File: src/rtl/vga_rx_pkg.sv
// Shared types and constants for the VGA receive monitor: FSM encodings, geometry record, CRC-16 step.
package vga_rx_pkg;

  typedef enum logic [1:0] {
    ST_SEARCH  = 2'd0,
    ST_MEASURE = 2'd1,
    ST_LOCKED  = 2'd2
  } rx_state_e;

  typedef enum logic [1:0] {
    CAP_IDLE   = 2'd0,
    CAP_PEND   = 2'd1,
    CAP_ACTIVE = 2'd2,
    CAP_DONE   = 2'd3
  } cap_state_e;

  // Geometry fields are held at a fixed width so frames can be compared as one record.
  localparam int GEO_W = 16;

  typedef struct packed {
    logic [GEO_W-1:0] h_total;
    logic [GEO_W-1:0] h_active;
    logic [GEO_W-1:0] v_total;
    logic [GEO_W-1:0] v_active;
  } geom_t;

  localparam logic [15:0] CRC_POLY = 16'h1021;
  localparam logic [15:0] CRC_INIT = 16'hFFFF;

  // CRC-16-CCITT advanced over one 24-bit pixel, MSB first.
  function automatic logic [15:0] crc16_step24(input logic [15:0] crc_in, input logic [23:0] data);
    logic [15:0] c;
    logic        fb;
    c = crc_in;
    for (int i = 23; i >= 0; i--) begin
      fb = c[15] ^ data[i];
      c  = {c[14:0], 1'b0};
      if (fb) c = c ^ CRC_POLY;
    end
    return c;
  endfunction

endpackage

File: src/rtl/vga_rx_edge.sv
// Registers one sync input, normalises its polarity and flags the leading edge of the asserted level.
module vga_rx_edge #(
  parameter int ACTIVE_LOW = 1
) (
  input  logic clk,
  input  logic rst,
  input  logic i_sync,
  output logic o_level,
  output logic o_lead
);

  logic r_level;
  logic r_prev;
  logic r_level_vld;
  logic r_prev_vld;

  // NOTE: all sequential state uses non-blocking assignments so each register samples pre-edge values.
  always_ff @(posedge clk) begin
    if (rst) begin
      r_level     <= 1'b0;
      r_prev      <= 1'b0;
      r_level_vld <= 1'b0;
      r_prev_vld  <= 1'b0;
    end else begin
      r_level     <= (ACTIVE_LOW != 0) ? ~i_sync : i_sync;
      r_prev      <= r_level;
      r_level_vld <= 1'b1;
      r_prev_vld  <= r_level_vld;
    end
  end

  assign o_level = r_level;
  // A sync already asserted when reset releases is not an edge: wait for a real previous sample.
  assign o_lead  = r_level & ~r_prev & r_prev_vld;

endmodule

File: src/rtl/vga_rx_monitor.sv
// VGA receive monitor: frame geometry measurement, lock tracking and single-pixel capture.
// Defining VGA_RX_CRC_EN adds frame_crc, a CRC-16-CCITT over each frame's active pixels.
module vga_rx_monitor
  import vga_rx_pkg::*;
#(
  parameter int HW              = 11,
  parameter int VW              = 10,
  parameter int SYNC_ACTIVE_LOW = 1,
  parameter int LOCK_FRAMES     = 2
) (
  input  logic          clk,
  input  logic          rst,
  input  logic          hsync,
  input  logic          vsync,
  input  logic          hblank,
  input  logic          vblank,
  input  logic [7:0]    r,
  input  logic [7:0]    g,
  input  logic [7:0]    b,
  input  logic [HW-1:0] cap_x,
  input  logic [VW-1:0] cap_y,
  input  logic          cap_req,
  output logic          cap_done,
  output logic [23:0]   cap_rgb,
  output logic [HW-1:0] h_total,
  output logic [HW-1:0] h_active,
  output logic [VW-1:0] v_total,
  output logic [VW-1:0] v_active,
  output logic          locked,
`ifdef VGA_RX_CRC_EN
  output logic [15:0]   frame_crc,
`endif
  output logic [7:0]    frame_cnt
);

  localparam logic [HW-1:0] H_MAX = '1;
  localparam logic [VW-1:0] V_MAX = '1;

  logic w_hs_level, w_hs_lead, w_vs_level, w_vs_lead;

  vga_rx_edge #(.ACTIVE_LOW(SYNC_ACTIVE_LOW)) u_hs_edge (
    .clk(clk), .rst(rst), .i_sync(hsync), .o_level(w_hs_level), .o_lead(w_hs_lead)
  );

  vga_rx_edge #(.ACTIVE_LOW(SYNC_ACTIVE_LOW)) u_vs_edge (
    .clk(clk), .rst(rst), .i_sync(vsync), .o_level(w_vs_level), .o_lead(w_vs_lead)
  );

  logic        r_hblank, r_vblank;
  logic [23:0] r_rgb;

  always_ff @(posedge clk) begin
    if (rst) begin
      r_hblank <= 1'b1;
      r_vblank <= 1'b1;
      r_rgb    <= '0;
    end else begin
      r_hblank <= hblank;
      r_vblank <= vblank;
      r_rgb    <= {r, g, b};
    end
  end

  logic w_pix_act;
  assign w_pix_act = ~r_hblank & ~r_vblank;

  logic [HW-1:0] r_hcnt, r_line_len, r_xcnt, r_hact_max;
  logic [VW-1:0] r_lines, r_alines;
  logic          r_sat;

  logic [HW-1:0] w_line_len_nx, w_hact_nx;
  logic [VW-1:0] w_lines_nx, w_alines_nx;
  logic          w_sat_nx;

  // Next-state views fold a same-clock hsync edge into the frame before it is latched.
  assign w_line_len_nx = w_hs_lead ? r_hcnt : r_line_len;
  assign w_hact_nx     = (r_xcnt > r_hact_max) ? r_xcnt : r_hact_max;
  assign w_lines_nx    = (w_hs_lead && r_lines != V_MAX) ? r_lines + 1'b1 : r_lines;
  assign w_alines_nx   = (w_hs_lead && !r_vblank && r_alines != V_MAX) ? r_alines + 1'b1 : r_alines;
  assign w_sat_nx      = r_sat | (r_hcnt == H_MAX) | (r_xcnt == H_MAX)
                       | (r_lines == V_MAX) | (r_alines == V_MAX);

  always_ff @(posedge clk) begin
    if (rst) begin
      r_hcnt     <= '0;
      r_line_len <= '0;
      r_xcnt     <= '0;
      r_hact_max <= '0;
      r_lines    <= '0;
      r_alines   <= '0;
      r_sat      <= 1'b0;
    end else begin
      if (w_hs_lead) begin
        r_hcnt     <= HW'(1);
        r_line_len <= r_hcnt;
        r_xcnt     <= '0;
      end else begin
        if (r_hcnt != H_MAX) r_hcnt <= r_hcnt + 1'b1;
        if (w_pix_act && r_xcnt != H_MAX) r_xcnt <= r_xcnt + 1'b1;
      end
      if (w_vs_lead) begin
        r_lines    <= '0;
        r_alines   <= '0;
        r_hact_max <= '0;
        r_sat      <= 1'b0;
      end else begin
        r_lines    <= w_lines_nx;
        r_alines   <= w_alines_nx;
        r_hact_max <= w_hact_nx;
        r_sat      <= w_sat_nx;
      end
    end
  end

  geom_t w_geom_new;
  geom_t r_geom_prev;
  logic  w_match;

  assign w_geom_new = '{h_total:  GEO_W'(w_line_len_nx),
                        h_active: GEO_W'(w_hact_nx),
                        v_total:  GEO_W'(w_lines_nx),
                        v_active: GEO_W'(w_alines_nx)};
  assign w_match    = (w_geom_new == r_geom_prev) && !w_sat_nx;

  rx_state_e     r_state;
  logic [2:0]    r_stable;
  logic          r_locked;
  logic [HW-1:0] r_h_total, r_h_active;
  logic [VW-1:0] r_v_total, r_v_active;
  logic [7:0]    r_frame_cnt;

  always_ff @(posedge clk) begin
    if (rst) begin
      r_state     <= ST_SEARCH;
      r_stable    <= '0;
      r_locked    <= 1'b0;
      r_geom_prev <= '0;
      r_h_total   <= '0;
      r_h_active  <= '0;
      r_v_total   <= '0;
      r_v_active  <= '0;
      r_frame_cnt <= '0;
    end else if (w_vs_lead) begin
      r_h_total   <= w_line_len_nx;
      r_h_active  <= w_hact_nx;
      r_v_total   <= w_lines_nx;
      r_v_active  <= w_alines_nx;
      r_frame_cnt <= r_frame_cnt + 8'd1;
      r_geom_prev <= w_geom_new;
      case (r_state)
        ST_SEARCH: begin
          r_state  <= ST_MEASURE;
          r_stable <= '0;
        end
        ST_MEASURE: begin
          if (w_match) begin
            r_stable <= r_stable + 3'd1;
            if (r_stable + 3'd1 >= 3'(LOCK_FRAMES)) begin
              r_state  <= ST_LOCKED;
              r_locked <= 1'b1;
            end
          end else begin
            r_stable <= '0;
          end
        end
        ST_LOCKED: begin
          if (!w_match) begin
            r_state  <= ST_MEASURE;
            r_locked <= 1'b0;
            r_stable <= '0;
          end
        end
        default: r_state <= ST_SEARCH;
      endcase
    end
  end

  cap_state_e    r_cap_st;
  logic [HW-1:0] r_cap_x;
  logic [VW-1:0] r_cap_y;
  logic [23:0]   r_cap_rgb;
  logic          r_cap_done;
  logic          w_cap_hit;

  // A pixel inside a sync pulse is never a valid capture target.
  assign w_cap_hit = (r_cap_st == CAP_ACTIVE) && w_pix_act && !w_hs_level && !w_vs_level
                   && (r_xcnt == r_cap_x) && (r_alines == r_cap_y);

  always_ff @(posedge clk) begin
    if (rst) begin
      r_cap_st   <= CAP_IDLE;
      r_cap_x    <= '0;
      r_cap_y    <= '0;
      r_cap_rgb  <= '0;
      r_cap_done <= 1'b0;
    end else begin
      r_cap_done <= 1'b0;
      case (r_cap_st)
        CAP_IDLE: begin
          if (cap_req && r_locked) begin
            r_cap_st <= CAP_PEND;
            r_cap_x  <= cap_x;
            r_cap_y  <= cap_y;
          end
        end
        CAP_PEND: begin
          if (!cap_req || !r_locked) r_cap_st <= CAP_IDLE;
          else if (w_vs_lead)        r_cap_st <= CAP_ACTIVE;
        end
        CAP_ACTIVE: begin
          if (!cap_req || !r_locked) begin
            r_cap_st <= CAP_IDLE;
          end else if (w_cap_hit) begin
            r_cap_rgb  <= r_rgb;
            r_cap_done <= 1'b1;
            r_cap_st   <= CAP_DONE;
          end else if (w_vs_lead) begin
            r_cap_st <= CAP_IDLE;
          end
        end
        CAP_DONE: begin
          if (!cap_req) r_cap_st <= CAP_IDLE;
        end
        default: r_cap_st <= CAP_IDLE;
      endcase
    end
  end

`ifdef VGA_RX_CRC_EN
  logic [15:0] r_crc, r_frame_crc, w_crc_nx;

  assign w_crc_nx = w_pix_act ? crc16_step24(r_crc, r_rgb) : r_crc;

  always_ff @(posedge clk) begin
    if (rst) begin
      r_crc       <= CRC_INIT;
      r_frame_crc <= '0;
    end else if (w_vs_lead) begin
      r_frame_crc <= w_crc_nx;
      r_crc       <= CRC_INIT;
    end else begin
      r_crc <= w_crc_nx;
    end
  end

  assign frame_crc = r_frame_crc;
`endif

  assign cap_done  = r_cap_done;
  assign cap_rgb   = r_cap_rgb;
  assign h_total   = r_h_total;
  assign h_active  = r_h_active;
  assign v_total   = r_v_total;
  assign v_active  = r_v_active;
  assign locked    = r_locked;
  assign frame_cnt = r_frame_cnt;

endmodule

File: config.mk
export PLATFORM = ihp-sg13g2
export DESIGN_NAME = vga_rx_monitor
export DESIGN_NICKNAME = d
export VERILOG_FILES = /design/src/rtl/vga_rx_pkg.sv /design/src/rtl/vga_rx_edge.sv /design/src/rtl/vga_rx_monitor.sv
export SDC_FILE = /design/constraint.sdc
export NUM_CORES = 1
export LEC_CHECK = 0
export ABC_AREA = 1
export BUFFER_PORTS_ARGS = -buffer_cell sg13g2_buf_2
export CORE_UTILIZATION = 50
export DETAILED_ROUTE_END_ITERATION = 8
export HOLD_SLACK_MARGIN = 0.08
export PLACE_DENSITY = 0.7
export SKIP_LAST_GASP = 1
export SLEW_MARGIN = 15
export SYNTH_ARGS = -nofsm -noshare
export SYNTH_HDL_FRONTEND = slang
export SYNTH_SLANG_ARGS = --single-unit
export TNS_END_PERCENT = 5
File: constraint.sdc
create_clock -name clk -period 5.2 [get_ports clk]
set_input_delay 1.04 -clock clk [delete_from_list [all_inputs] [get_ports clk]]
set_output_delay 1.04 -clock clk [all_outputs]
set_load 0.03 [all_outputs]
==> flow_summary.ini, run 1 <==
[place]
placed_area_sq_um = 20330
portBuffers = 127
place_congestion = 0.5079
dp_hpwl_mm = 27.47

[clocking]
post-cts-setup-buffers = 0
clockBufferDepth = 3
post_cts_resized = 0
cts-buffers-inserted = 31
clock-sinks = 201
cts-root-buf = buf_8
clkSlewWorstSetupHoldPaths_ps = 30
clock_latency_ps = 300
htree_levels = 2
postCtsHoldBufs = 0
cts_tree = done

[final_layout]
nets = 1583
syn2layout_area_growth_pct = 22.74
antennaDiodeCount = 0
postLayoutCellArea_sq_um = 21770
layout-drive-gt1-share_pct = 11.22

[drt]
drt_iter0_drc = 443
routed_wl_mm = 34.08
ant_nets = 0
routed_via_density = 5.304
drc = 0
wl_metal2_mm = 18.72
vias = 8131
drt_first_pass_iters = 4
wl_metal3_mm = 14.45
avgRoutedWirePerCell_um = 22.23
dr_wl_metal4_um = 900

[grt]
grt_overflow = 0
first_global_vias = 8256
grt_pass1_wl_mm = 53.27
track_usage_pct = 8.916
grt_max_degree = 9
antenna_found_initial = 0

[floorplan]
nWellTaps = 0
start_util_pct = 51.02
fp.dieH_um = 223.3
core_sq_um = 34760
die_w_um = 223.3
dieArea_sq_um = 49880
pin_count = 128
num_rows = 49

[synthesis]
synth.most_common_cell = nand2_1
synthFlopType = dfrbpq_1
synth_area_sq_um = 17730
ys_warn_count = 1
ys_seq_area_share_pct = 55.53
synth_cell_types = 30
syn_inst = 1166
synth_common_cells = nand2_1 (230), dfrbpq_1 (201), nor2_1 (142), inv_1 (133), o21ai_1 (105)
synth_area_leaders = dfrbpq_1 (56%), nand2_1 (9.4%), nor2_1 (5.8%)
syn_avg_cell_area_sq_um = 15.21
synth_largest_area_cell = dfrbpq_1
synth_top_area_share_pct = 55.53
ys_ff_latch = 201

[worst_hold_path]
holdPathStages = 1
whs_endpoint = u_vs_edge.r_prev_vld$_SDFF_PP0_
hp-start = u_vs_edge.r_level_vld$_DFF_P_
hp-class = flop to flop

[power_and_ir_drop]
power_mw = 4.157
p_leak_nw = 912.7
power.density_nw_per_um2 = 191.0
ir_worst_vdd_mv = 4.591

[setup_path]
worst_setup_path_start_kind = flop
r2r_start = u_hs_edge.o_level$_SDFF_PP0_
required_ps = 5370
path_class = flop to flop
arrival_ps = 2840
reg2regPathDepth = 16
crit_fanout = 8
worstSetupEndpointType = flop
ff2ff_setup_slack_ps = 2530
reg2reg_to = r_stable[2]$_SDFFE_PP0P_

[sta]
slew_headroom_pct = 83.91
skew_ps = 12.00
fin_crit_ps = 2668
tns_ps = 0
rsz0062_at_grt = no
maxSlewViolCount = 0
worst_slew_pin_slew_ps = 403.4
fmax_ghz = 0.3748
setup_viol = 0
timing.final.crit_share_pct = 51.31
drv_fanout = 0
hold_violations = 0
holdWs_ps = 256.6

[job]
cap_violations = 0

[status]
outcome = finished clean
==> stage by stage <==
step / utilization, % / setup slack (ps) / cells
after floorplan: - / 3263 / 1366
after global placement: 58.48 / 2610 / 1498
after detailed placement: 58.48 / 2558 / 1498
after CTS: 62.62 / 2550 / 1533
after global routing: 62.62 / 2197 / 1533
final: 62.62 / 2532 / 1533
==> cell usage in the layout, fill, tap and decap left out <==
| master | synthesis | layout |
|---|---|---|
| a21o_1 | 1 | 1 |
| a21oi_1 | 67 | 67 |
| a22oi_1 | 9 | 9 |
| and2_1 | 6 | 6 |
| and4_1 | 2 | 2 |
| buf_1 | 39 | 52 |
| buf_16 | 0 | 29 |
| buf_2 | 4 | 127 |
| buf_8 | 1 | 5 |
| dfrbpq_1 | 201 | 201 |
| inv_1 | 133 | 134 |
| inv_2 | 1 | 1 |
| nand2_1 | 230 | 230 |
| nand2_2 | 3 | 3 |
| nand2b_1 | 34 | 34 |
| nand2b_2 | 1 | 1 |
| nand3_1 | 46 | 46 |
| nand3b_1 | 10 | 10 |
| nand4_1 | 10 | 10 |
| nor2_1 | 142 | 142 |
| nor2_2 | 2 | 2 |
| nor2b_1 | 35 | 35 |
| nor2b_2 | 1 | 1 |
| nor3_1 | 37 | 37 |
| nor3_2 | 3 | 3 |
| nor4_1 | 1 | 1 |
| o21ai_1 | 105 | 105 |
| tiehi | 1 | 201 |
| xnor2_1 | 22 | 22 |
| xor2_1 | 16 | 16 |
==> registers in the layout, summed over array words and instances, names as in the netlist, 11 cells and up <==
register and count:
r_hcnt 11, r_line_len 11, cap_rgb 24, r_hact_max 11, r_rgb 24, r_cap_x 11
r_xcnt 11, h_active 11, h_total 11
==> power by group <==
part	switching [mW]	total, mW	internal [mW]
registers	0.0264	2.20	2.17
logic	0.436	0.638	0.202
clock network	0.445	1.32	0.876
total	0.907	4.16	3.25
==> worst max path at each step <==
stage,startpoint,endpoint,depth (start not counted)
2_1_floorplan,u_hs_edge.o_level$_SDFF_PP0_,r_stable[0]$_SDFFE_PP0P_,15
3_3_place_gp,u_hs_edge.o_level$_SDFF_PP0_,r_stable[0]$_SDFFE_PP0P_,16
3_5_place_dp,u_hs_edge.o_level$_SDFF_PP0_,r_stable[0]$_SDFFE_PP0P_,16
4_1_cts,u_hs_edge.o_level$_SDFF_PP0_,r_stable[0]$_SDFFE_PP0P_,16
5_1_grt,u_hs_edge.o_level$_SDFF_PP0_,r_stable[0]$_SDFFE_PP0P_,16
6_report,u_hs_edge.o_level$_SDFF_PP0_,r_stable[2]$_SDFFE_PP0P_,16
==> cell type report <==
| cell class | instances | area, sq um |
|---|---|---|
| fill | 1867 | 12990 |
| sequential | 201 | 9847 |
| multi-input combinational | 783 | 6762 |
| timing repair buffer | 179 | 1530 |
| tie | 201 | 1459 |
| clock buffer | 34 | 1433 |
| inverter | 134 | 731.2 |
| clock inverter | 1 | 5.443 |
==> layer usage <==
metal | part of all wire (%) | vias up | global-route usage [%]
Metal1 | - | 4407 | -
Metal2 | 55 | 3570 | 22.85
Metal3 | 42 | 154 | 13.77
Metal4 | 2.6 | 0 | 0.01740
Metal5 | 0 | - | 0
==> critical path, cell delays in order (launching register included) <==
cell and delay, ps:
dfrbpq_1 200, nand3_1 360, nor2_2 230, nand3_1 210
nor2_1 190, nand2_1 90, xnor2_1 190, xor2_1 170
nand2_1 70, nor2_1 100, nand3_1 120, nor3_2 170
nand3_1 140, nand3_1 160, nand2_1 80, nand2_1 40
nor2_1 30
==> cell families (layout without fill, tap and decap cells) <==
kind of cell / Yosys count / count (layout) / synth area share, %
buf+inv: 181 / 348 / 6.303
simple gates: 563 / 563 / 25.60
compound gates: 182 / 182 / 9.421
flops: 201 / 201 / 55.53
other cells: 1 / 201 / 0.04093
xor+xnor: 38 / 38 / 3.110
Note: power is estimated with default switching activity, not from simulation.
==> run 2: changes to the inputs <==
==> constraint.sdc (replaced) <==
create_clock -name clk -period 2.7 [get_ports clk]
set_input_delay 0.54 -clock clk [delete_from_list [all_inputs] [get_ports clk]]
set_output_delay 0.54 -clock clk [all_outputs]
set_load 0.03 [all_outputs]
==> flow_summary.ini, run 2 (same netlist as run 1, synthesis figures left out) <==
[status]
outcome = finished clean

[drt]
drt_first_pass_iters = 5
drc = 0
routed_wl_mm = 34.19
vias = 8154
ant_nets = 0
wl_metal3_mm = 14.40
wl_metal2_mm = 18.85
avgRoutedWirePerCell_um = 22.11
drt_iter0_drc = 398
dr_wl_metal4_um = 920
routed_via_density = 5.274

[setup_path]
worstSetupEndpointType = flop
ff2ff_setup_slack_ps = 310
path_class = flop to flop
reg2reg_to = r_stable[0]$_SDFFE_PP0P_
arrival_ps = 2560
reg2regPathDepth = 18
required_ps = 2880
crit_fanout = 7
worst_setup_path_start_kind = flop
r2r_start = r_xcnt[4]$_SDFFE_PP0P_

[final_layout]
layout_common_cells = nand2_1 (230), dfrbpq_1 (201), tiehi (201)
syn2layout_area_growth_pct = 23.30
nets = 1596
final_common_cell = nand2_1
final_util_pct = 62.90
layout-drive-gt1-share_pct = 11.25
antennaDiodeCount = 0

[clocking]
cts_tree = done
cts-buffers-inserted = 31
htree_levels = 2
clockBufferDepth = 3
cts-root-buf = buf_8
clkSlewWorstSetupHoldPaths_ps = 30
clock_latency_ps = 300
clock-sinks = 201

[power_and_ir_drop]
ir_worst_vdd_mv = 6.777
p_leak_nw = 918.2
power.density_nw_per_um2 = 364.8

[sta]
worst_slew_pin_slew_ps = 423.4
tns_ps = 0
hold_violations = 0
skew_ps = 10.31
timing.final.crit_share_pct = 88.38
maxSlewViolCount = 0
drv_fanout = 0
rsz0062_at_grt = no
setup_viol = 0
slew_headroom_pct = 83.11
fin_crit_ps = 2386
fmax_ghz = 0.4190
setup_ws_ps = 313.6

[grt]
grt_max_degree = 9
track_usage_pct = 9.071
grt_overflow = 0
grt_pass1_wl_mm = 54.53
first_global_vias = 8436
antenna_found_initial = 0

[place]
dp_hpwl_mm = 27.80
place_congestion = 0.5093
dp_slack_ps = 194.1
portBuffers = 127

[floorplan]
dieArea_sq_um = 49880
core_sq_um = 34760
nWellTaps = 0
die_w_um = 223.3
num_rows = 49
start_util_pct = 51.02
fp.dieH_um = 223.3
pin_count = 128

[worst_hold_path]
whs_endpoint = u_vs_edge.r_prev_vld$_SDFF_PP0_
hp-class = flop to flop
holdPathStages = 1
hp-start = u_vs_edge.r_level_vld$_DFF_P_

[job]
cap_violations = 0
==> run 2: cell count changes in the layout (fill, tap and decap cells not counted), sizes merged <==
cell,previous run,this run
buf,213,226
==> run 2: repair_timing <==
| item | 4_1_cts | 5_1_grt |
|---|---|---|
| setup endpoints to repair | 0 | 6 |
| gates resized for setup | 0 | 0 |
| setup buffers | 0 | 2 |
| hold buffers | 0 | 0 |
==> run 2: worst max-delay path, stage by stage (launching register included) <==
cell      delay, ps
dfrbpq_1        230
inv_1           120
a22oi_1         100
nand2_1          90
nor3_1          120
nand3_1         240
nand2_1         190
buf_1           150
nand2b_1         70
nand2_1          90
o21ai_1          90
nor2_1           70
nand2_1         120
nor3_2          150
nand3_1         130
nand3_1         150
nand2_1          80
nand2_1          50
nor2_1           30
==> run 2: layout make-up <==
class,instances,area (sq um)
clock buffer,34,1433
clock inverter,1,5.443
fill,1822,12900
inverter,134,731.2
multi-input combinational,783,6762
sequential,201,9847
tie,201,1459
timing repair buffer,192,1628
==> run 2: metal layers <==
metal   share of wire (%)  global-route usage, %  vias up
Metal2                 55                  23.55     3577
Metal5              0.047                      0        -
Metal4                2.7                      0        4
Metal1                  -                      -     4424
Metal3                 42                  13.79      149
==> run 2: stage by stage <==
stage | cells | instance area, sq um | total power [mW] | hold slack, ps
4_1_cts | 1544 | 21850 | 8.008 | 257.8
6_report | 1546 | 21870 | 7.977 | 256.5
2_1_floorplan | 1366 | 19190 | 5.150 | 246.4
5_1_grt | 1546 | 21870 | 8.291 | 265.9
3_3_place_gp | 1509 | 20410 | 5.421 | 248.9
3_5_place_dp | 1509 | 20410 | 5.448 | 250.9
==> run 2: worst max-delay path by stage <==
stage | cells past startpoint | startpoint | end
2_1_floorplan | 15 | u_hs_edge.o_level$_SDFF_PP0_ | r_stable[0]$_SDFFE_PP0P_
3_3_place_gp | 16 | u_hs_edge.o_level$_SDFF_PP0_ | r_stable[2]$_SDFFE_PP0P_
3_5_place_dp | 16 | u_hs_edge.o_level$_SDFF_PP0_ | r_stable[0]$_SDFFE_PP0P_
4_1_cts | 16 | u_hs_edge.o_level$_SDFF_PP0_ | r_stable[0]$_SDFFE_PP0P_
5_1_grt | 17 | r_alines[3]$_SDFF_PP0_ | r_stable[0]$_SDFFE_PP0P_
6_report | 18 | r_xcnt[4]$_SDFFE_PP0P_ | r_stable[0]$_SDFFE_PP0P_
==> run 2: where the power goes <==
part | internal [mW] | switching (mW) | total (mW)
sequential | 4.18 | 0.0545 | 4.24
combinational | 0.395 | 0.796 | 1.19
clock | 1.69 | 0.861 | 2.55
total | 6.26 | 1.71 | 7.98
==> run 3: changes to the inputs <==
--- a/config.mk
+++ b/config.mk
@@ -15,5 +15,6 @@
 export SLEW_MARGIN = 15
 export SYNTH_ARGS = -nofsm -noshare
 export SYNTH_HDL_FRONTEND = slang
+export SYNTH_HIERARCHICAL = 1
 export SYNTH_SLANG_ARGS = --single-unit
 export TNS_END_PERCENT = 5
==> flow_summary.ini, run 3 <==
[place]
place_congestion = 0.5190
portBuffers = 127
dp_slack_ps = 148.4
place_inst = 1464
placed_area_sq_um = 20280
dp_hpwl_mm = 26.09

[final_layout]
layout_common_cells = dfrbpq_1 (203), tiehi (203), nand2_1 (161)
fin_cells = 1509
layout-drive-gt1-share_pct = 13.32
final_util_pct = 63.07
postLayoutCellArea_sq_um = 21870
nets = 1560
antennaDiodeCount = 0
syn2layout_area_growth_pct = 23.89

[grt]
antenna_found_initial = 0
grt_max_degree = 9
grt_overflow = 0
track_usage_pct = 8.706
grt_pass1_wl_mm = 51.08
first_global_vias = 7924

[clocking]
clockBufferDepth = 3
clock_latency_ps = 300
cts-buffers-inserted = 31
cts-root-buf = buf_8
clkSlewWorstSetupHoldPaths_ps = 30
postCtsHoldBufs = 0
htree_levels = 2
cts_tree = done
clock-sinks = 203

[sta]
worst_slew_pin_slew_ps = 555.5
hold_violations = 0
skew_ps = 11.63
holdWs_ps = 256.1
timing.final.crit_share_pct = 90.27
drv_fanout = 0
slew_headroom_pct = 77.84
maxSlewViolCount = 0
fin_crit_ps = 2437
setup_ws_ps = 262.8
setup_viol = 0
tns_ps = 0
fmax_ghz = 0.4103

[drt]
drt_iter0_drc = 378
drc = 0
vias = 7637
routed_wl_mm = 32.38
drt_first_pass_iters = 4
routed_via_density = 5.061
avgRoutedWirePerCell_um = 21.46
ant_nets = 0

[synthesis]
synth_top_area_share_pct = 56.34
synth.most_common_cell = dfrbpq_1
synth_comb_area_leader = simple AND/OR/NAND/NOR gates
ys_seq_area_share_pct = 56.34
syn_avg_cell_area_sq_um = 15.80
synth_xor_area_share_pct = 3.783
synthSimpleGateAreaFrac_pct = 22.56
ys_warn_count = 5
synth_largest_area_cell = dfrbpq_1
synth-compound-area-share_pct = 9.476
ys_ff_latch = 203
synthMuxAreaShare_pct = 0.4111
synth_area_leaders = dfrbpq_1 (56%), nand2_1 (6.7%), nor2_1 (5.6%)
synth_area_sq_um = 17650
synth_cell_types = 34
synth_common_cells = dfrbpq_1 (203), nand2_1 (162), inv_1 (140), nor2_1 (135), o21ai_1 (104)
syn_inst = 1117
synthFlopType = dfrbpq_1

[power_and_ir_drop]
power_mw = 7.619
ir_worst_vdd_mv = 5.603
power.density_nw_per_um2 = 348.4
p_leak_nw = 908.4

[setup_path]
cp_slowest_cell = dfrbpq_1
crit_fanout = 8
crit_family = simple AND/OR/NAND/NOR gates
required_ps = 2870
crit_top_cell = nand3_1
cp_num_buf_inv = 4
worstSetupEndpointType = flop
worst_setup_path_start_kind = flop
path_class = flop to flop
path_cells = nand2_1 -> nor2b_2 -> buf_2 -> buf_1 -> nand3_1 -> buf_4 -> nor2b_1 -> xnor2_1 -> xnor2_1 -> nor3_1 -> nand3_1 -> nor2_2 -> nand3_1 -> nor2_2 -> nand3_1 -> buf_4 -> nand2_2 -> nor2b_2 -> nand2_1 -> nand2_1 -> nor2_1
cpPeakStageDelay_ps = 200
arrival_ps = 2600

[floorplan]
num_rows = 49
start_util_pct = 50.91
fp.dieH_um = 222.9
core_sq_um = 34670
die_w_um = 222.9
nWellTaps = 0
dieArea_sq_um = 49680
pin_count = 128

[job]
cap_violations = 0

[status]
outcome = finished clean

[worst_hold_path]
hp-class = flop to flop
[run 3: worst register-to-register path: cells and delay by family (launching register included)]
family / cells / stage delay (ps)
flip-flops: 1 / 200
XOR/XNOR: 2 / 270
AND/OR/NAND/NOR: 15 / 1310
buffers and inverters: 4 / 540
[run 3: final cells by class]
| cell class | count | area [sq um] |
|---|---|---|
| inverters | 147 | 816.5 |
| multi-input cells | 716 | 6439 |
| clock buffers | 34 | 1433 |
| fillers | 1833 | 12800 |
| tie cells | 203 | 1473 |
| repair buffers | 206 | 1762 |
| flip-flops and latches | 203 | 9945 |
[run 3: routing by layer]
layer,track usage [%],up-vias,wire length (um),share of wire [%]
Metal1,-,4308,-,-
Metal3,14.14,76,14100,44
Metal5,0,-,6,0.019
Metal4,0,2,488,1.5
Metal2,21.38,3251,17790,55
[run 3: kinds of logic after synthesis]
kind of cell / after synthesis
DFF: 203
other: 3
muxes: 4
buffers and inverters: 195
xor gates and xnor gates: 46
AOI/OAI and AO/OA: 181
and+or+nand+nor: 485
[run 3: worst paths after layout]
path / from / endpoint / slack [ps] / depth (start not counted)
setup / recovery: u_hs_edge/o_level$_SDFF_PP0_ / r_stable[1]$_SDFFE_PP0P_ / 260 / 21
hold / removal: u_vs_edge/r_level_vld$_DFF_P_ / u_vs_edge/r_prev_vld$_SDFF_PP0_ / 260 / 1
setup reg to reg: u_hs_edge/o_level$_SDFF_PP0_ / r_stable[1]$_SDFFE_PP0P_ / 260 / 21
hold reg to reg: u_vs_edge/r_level_vld$_DFF_P_ / u_vs_edge/r_prev_vld$_SDFF_PP0_ / 260 / 1
[run 3: timing repair]
| item | in CTS | in global routing |
|---|---|---|
| resized for setup | 0 | 14 |
| setup buffers | 0 | 11 |
| endpoints found under the setup margin | 0 | 6 |
[run 3: where the power goes]
part	total, mW	internal (mW)	switching (mW)
Sequential	4.20	4.17	0.0314
Clock	2.55	1.69	0.866
Combinational	0.864	0.300	0.564
